File: src/rtl/a_filter_pkg.sv
// Shared definitions for the time-multiplexed all-pass cascade.
//   state_e      : sequencer states (idle / run / out)
//   COEF_FRAC    : fractional bits of the default Q1.10 coefficient format
//   coef_frac()  : fractional bits for an arbitrary coefficient width
//   LEGACY_A*    : coefficients reproducing the six-stage legacy response
package a_filter_pkg;

    typedef enum logic [1:0] {
        StIdle,
        StRun,
        StOut
    } state_e;

    localparam int unsigned COEF_W_DEF = 11;
    localparam int unsigned COEF_FRAC  = COEF_W_DEF - 1;

    localparam int LEGACY_A0 = -1010;
    localparam int LEGACY_A1 = -930;
    localparam int LEGACY_A2 = -1021;
    localparam int LEGACY_A3 = -1021;
    localparam int LEGACY_A4 = -208;
    localparam int LEGACY_A5 = -208;

    // Q1.(w-1): one sign/integer bit, the rest fractional.
    function automatic int unsigned coef_frac(input int unsigned coef_w);
        return coef_w - 1;
    endfunction

endpackage

File: src/rtl/fos_tdm_pe.sv
// Combinational datapath of one transposed first-order all-pass section.
//   x      : section input sample
//   a      : signed Q1.(COEF_W-1) coefficient
//   s      : current section state
//   byp    : bypass, passes x through and leaves the state untouched
//   y      : section output, ((a*x) >>> frac) + s
//   s_next : updated state, x - ((a*y) >>> frac)
module fos_tdm_pe
    import a_filter_pkg::*;
#(
    parameter int unsigned DATA_W = 32,
    parameter int unsigned COEF_W = 11
) (
    input  logic [DATA_W-1:0] x,
    input  logic [COEF_W-1:0] a,
    input  logic [DATA_W-1:0] s,
    input  logic              byp,
    output logic [DATA_W-1:0] y,
    output logic [DATA_W-1:0] s_next
);

    localparam int unsigned PROD_W = DATA_W + COEF_W;
    localparam int unsigned FRAC   = coef_frac(COEF_W);

    logic signed [PROD_W-1:0] a_ext;
    logic signed [PROD_W-1:0] ax;
    logic signed [PROD_W-1:0] ay;
    logic        [DATA_W-1:0] y_mac;
    logic        [DATA_W-1:0] s_mac;

    always_comb begin
        // Both operands sign-extended to the full product width so the
        // product is exact before the arithmetic (floor) shift.
        a_ext = PROD_W'($signed(a));
        ax    = a_ext * PROD_W'($signed(x));
        y_mac = DATA_W'(ax >>> FRAC) + s;
        ay    = a_ext * PROD_W'($signed(y_mac));
        s_mac = x - DATA_W'(ay >>> FRAC);
        if (byp) begin
            y      = x;
            s_next = s;
        end else begin
            y      = y_mac;
            s_next = s_mac;
        end
    end

endmodule

File: src/rtl/a_filter_tdm.sv
// Time-multiplexed cascade of STAGES first-order all-pass sections sharing
// one multiply-add datapath, one section evaluated per clock.
//   clk, reset          : rising-edge clock, asynchronous active-low reset
//   in_valid/in_ready   : input handshake, in_ready high only while idle
//   x_in                : input sample
//   out_valid/out_ready : output handshake, y_out held until consumed
//   y_out               : filtered sample (the working register)
//   coef_we/addr/wdata  : coefficient write port, out-of-range addresses ignored
//   coef_byp            : bypass flag written together with the coefficient
//   flush               : zero all section states and return to idle
module a_filter_tdm
    import a_filter_pkg::*;
#(
    parameter int unsigned DATA_W = 32,
    parameter int unsigned COEF_W = 11,
    parameter int unsigned STAGES = 6
) (
    input  logic                                          clk,
    input  logic                                          reset,
    input  logic                                          in_valid,
    output logic                                          in_ready,
    input  logic [DATA_W-1:0]                             x_in,
    output logic                                          out_valid,
    input  logic                                          out_ready,
    output logic [DATA_W-1:0]                             y_out,
    input  logic                                          coef_we,
    input  logic [((STAGES > 1) ? $clog2(STAGES) : 1)-1:0] coef_addr,
    input  logic [COEF_W-1:0]                             coef_wdata,
    input  logic                                          coef_byp,
    input  logic                                          flush
);

    localparam int unsigned IDX_W = (STAGES > 1) ? $clog2(STAGES) : 1;

    state_e              state_q;
    logic [IDX_W-1:0]    k_q;
    logic [DATA_W-1:0]   work_q;
    logic                out_valid_q;
    logic [DATA_W-1:0]   s_q   [STAGES];
    logic [COEF_W-1:0]   a_q   [STAGES];
    logic                byp_q [STAGES];

    logic [DATA_W-1:0]   pe_y;
    logic [DATA_W-1:0]   pe_s_next;
    logic                addr_ok;
    logic                last_stage;

    fos_tdm_pe #(
        .DATA_W (DATA_W),
        .COEF_W (COEF_W)
    ) u_pe (
        .x      (work_q),
        .a      (a_q[k_q]),
        .s      (s_q[k_q]),
        .byp    (byp_q[k_q]),
        .y      (pe_y),
        .s_next (pe_s_next)
    );

    assign addr_ok    = 32'(coef_addr) < STAGES;
    assign last_stage = (k_q == IDX_W'(STAGES - 1));

    assign in_ready   = (state_q == StIdle);
    assign out_valid  = out_valid_q;
    assign y_out      = work_q;

    always_ff @(posedge clk or negedge reset) begin
        if (!reset) begin
            state_q     <= StIdle;
            k_q         <= '0;
            work_q      <= '0;
            out_valid_q <= 1'b0;
            for (int i = 0; i < int'(STAGES); i++) begin
                s_q[i]   <= '0;
                a_q[i]   <= '0;
                byp_q[i] <= 1'b0;
            end
        end else begin
            // Coefficient port is independent of the sequencer and of flush;
            // an evaluation on the same edge still sees the old value.
            if (coef_we && addr_ok) begin
                a_q[coef_addr]   <= coef_wdata;
                byp_q[coef_addr] <= coef_byp;
            end

            if (flush) begin
                state_q     <= StIdle;
                k_q         <= '0;
                out_valid_q <= 1'b0;
                for (int i = 0; i < int'(STAGES); i++) begin
                    s_q[i] <= '0;
                end
            end else begin
                case (state_q)
                    StIdle: begin
                        if (in_valid) begin
                            work_q  <= x_in;
                            k_q     <= '0;
                            state_q <= StRun;
                        end
                    end
                    StRun: begin
                        work_q   <= pe_y;
                        s_q[k_q] <= pe_s_next;
                        if (last_stage) begin
                            state_q     <= StOut;
                            out_valid_q <= 1'b1;
                        end else begin
                            k_q <= k_q + 1'b1;
                        end
                    end
                    StOut: begin
                        if (out_ready) begin
                            out_valid_q <= 1'b0;
                            state_q     <= StIdle;
                        end
                    end
                    default: begin
                        state_q     <= StIdle;
                        out_valid_q <= 1'b0;
                    end
                endcase
            end
        end
    end

endmodule

File: config.mk
export PLATFORM = asap7
export DESIGN_NAME = a_filter_tdm
export DESIGN_NICKNAME = d
export VERILOG_FILES = /design/src/rtl/a_filter_pkg.sv /design/src/rtl/fos_tdm_pe.sv /design/src/rtl/a_filter_tdm.sv
export SDC_FILE = /design/constraint.sdc
export NUM_CORES = 2
export LEC_CHECK = 0
export BUFFER_PORTS_ARGS = -buffer_cell BUFx2_ASAP7_75t_R
export CORE_MARGIN = 1
export CORE_UTILIZATION = 65
export CORNER = TC
export CTS_CLUSTER_DIAMETER = 25
export DETAILED_ROUTE_END_ITERATION = 8
export GPL_TIMING_DRIVEN = 0
export PLACE_DENSITY = 0.95
export REMOVE_ABC_BUFFERS = 1
export SYNTH_ARGS = -nofsm -noshare
export SYNTH_HDL_FRONTEND = slang
export SYNTH_SLANG_ARGS = --single-unit
File: constraint.sdc
# times in ps, capacitances in fF
create_clock -name clk -period 3510 [get_ports clk]
set_input_delay 351 -clock clk [delete_from_list [all_inputs] [get_ports clk]]
set_output_delay 351 -clock clk [all_outputs]
set_load 2 [all_outputs]
==> impl_metrics.ini <==
[placement]
gp_congestion = 0.630
pre_cts_slack_ps = 815
dpl.cell_count = 5750
port_buffers = 86
placed_area_um2 = 655
dpl.hpwl_um = 12300

[layout]
antennaDiodeCount = 0
post-route-util_pct = 68.6
area_growth_syn_to_layout_pct = 4.74
fillers = 3457
drive_gt1_share_pct = 29.8
design_area_um2 = 664
fin_cells = 5785
nets = 6112

[sta]
tightestPinTransition_ps = 324
period_share_pct = 79.1
max_slew_margin_pct = -1.19
fmax_mhz = 360
setup_viol = 0
slew_viol_final = 9
fin_skew_ps = 11.7
hold_viol_final = 0
rsz0062_at_grt = false
fin_crit_ps = 2777
setup_slack_ps = 733

[drt]
drt_iter0_drc = 1669
wl_um = 16500
wl_m2_um = 3720
wl_m3_um = 8520
ant_nets = 0
drc_errors = 0
first_pass_iters = 7
vias = 48900
avgRoutedWirePerCell_um = 2.84
vias_per_cell = 8.45
m4WireLength_um = 3460

[clocking]
numCtsBuffers = 18
cts_setup_buffers = 0
cts_htree_levels = 1
cts_buffer_depth = 3
cts_resized = 0
clk_pin_slew_ps = 18
cts_sinks = 302
clk_latency_ps = 95
postCtsHoldBufs = 0
cts_tree = built
root_buffer = BUFx8

[yosys]
ys_ff_latch = 302
avgSynthCellArea_um2 = 0.119
mappedNetlistArea_um2 = 634
yosysWarnings = 1
synthDistinctLibCells = 50
synthTopCellsByArea = FAx1 18%, DFFASRHQNx1 18%, INVx1 7.3%
yosysTopAreaCellShare_pct = 18.3
synth_seq_area_share_pct = 18.1
synthFlopType = DFFASRHQNx1
synthArstFlopShare_pct = 100
yosys.area.top_type = FAx1
syn_inst = 5333

[worst_setup_path]
critPathMostFrequentCell = FAx1
critPathLaunchType = flop
crit_path_top_delay_cell = NAND2x1
crit_arrival_ps = 2851
crit_type = reg2reg
critPathMaxFanout = 36
worstSetupEndpointType = flop
max_stage_delay_ps = 136
critPathTopFamily = simple AND/OR/NAND/NOR gates
crit_buf_inv = 13
worst_ep_required_time_ps = 3584

[floorplanning]
rows = 115
pin_count = 87
start_util_pct = 65.5
die_h_um = 33.2
dieArea_um2 = 1100
die_x_um = 33.2
core_area_um2 = 967

[grt]
grt_max_degree = 101
grt_pass1_wl_um = 24500
grt.total_usage_pct = 17.2
overflow = 0
grt_pass1_vias = 45700

[min_path]
hp-class = reg2reg

[status]
status = finished, violations left
violations = slew limit

[flow_run]
max_cap_violations = 0
stage by stage:
| stage | hold WS (ps) | TNS, ps |
|---|---|---|
| after detailed placement | 56.7 | 0 |
| after global routing | 57.6 | 0 |
| after floorplan | 54.1 | 0 |
| after global placement | 55.8 | -50005 |
| after CTS | 56.2 | 0 |
| final | 56.8 | 0 |
Yosys cell counts (56+ instances only):
library cell and n:
INVx1 1059, FAx1 569, AND2x2 438, NAND2x1 400
BUFx2 327, DFFASRHQNx1 302, AO21x1 261, NOR2x1 247
XNOR2x2 216, OA211x2 195, OAI22x1 183, OR2x2 162
AND3x1 142, OA21x2 133, OR3x1 123, XOR2x2 113
MAJx2 107, OAI21x1 56
registers in the layout (all words and copies together) (netlist names):
register and flops:
a_q 66, byp_q 6, s_q 192, out_valid 1, k_q 3, state_q 2
y_out 32
cell usage in the layout (no fill, tap or decap), drive strengths merged, types with 6 or more instances in the layout:
cell / Yosys / final
AND3: 142 / 142
DFFASRHQN: 302 / 302
NOR2: 247 / 247
OR2: 162 / 162
OA22: 13 / 13
OAI21: 56 / 56
AND5: 6 / 6
FA: 569 / 569
OA21: 133 / 133
AND4: 32 / 32
AO21: 262 / 262
OA211: 195 / 195
NAND3: 19 / 19
TIEHI: 1 / 302
AO22: 10 / 10
OR3: 123 / 123
AND2: 441 / 441
AOI21: 45 / 45
OA31: 12 / 12
MAJ: 107 / 107
AOI22: 8 / 8
OR4: 38 / 38
INV: 1061 / 1063
AO221: 31 / 31
OAI22: 183 / 183
XNOR2: 225 / 225
NOR3: 14 / 14
XOR2: 113 / 113
AO32: 6 / 6
OR5: 11 / 11
BUF: 338 / 197
NAND2: 401 / 401
AO211: 8 / 8
routing by layer:
metal  share of wire [%]  global-route usage (%)  vias to the layer above
M6                  0.23                       0                        0
M4                    21                    7.49                      730
M7                     0                       0                        -
M1                     -                       -                    15600
M3                    52                    37.3                     6141
M2                    23                    35.1                    26300
M5                   4.4                    4.10                       40
cell type report:
| cell class | count | area [um2] | area share [%] |
|---|---|---|---|
| clock buffers | 23 | 6.08 | 0.916 |
| multi-input cells | 3631 | 448 | 67.5 |
| tie cells | 302 | 13.2 | 1.99 |
| repair buffers | 174 | 26.3 | 3.97 |
| well taps | 288 | 8.40 | 1.27 |
| clock inverters | 4 | 0.889 | 0.134 |
| inverters | 1061 | 46.5 | 7.01 |
| flip-flops and latches | 302 | 114 | 17.3 |
path summary, 6_finish.rpt:
kind	start	end	cells past startpoint	slack [ps]
worst max-delay path	k_q[0]	s_q[92]	66	733
worst min register to register	s_q[102]	s_q[102]	1	57
worst max register to register	k_q[0]	s_q[92]	66	733
worst min-delay path	s_q[102]	s_q[102]	1	57
max in group asynchronous	reset	y_out[10]	3	3032
min in group asynchronous	reset	s_q[122]	1	253
cells by family after synthesis:
kind of cell	count (synthesis)	share of synthesized area, %
xor gates and xnor gates	338	8.58
other	1	0.00690
and+or+nand+nor	1636	23.2
AOI/OAI and AO/OA	981	18.3
adders and majority gates	676	20.6
DFF	302	18.1
buffers and inverters	1399	11.3
Power is left out: the tool's default activity adds up to more than one toggle a clock period on the data nets, which glitch-free logic cannot reach.
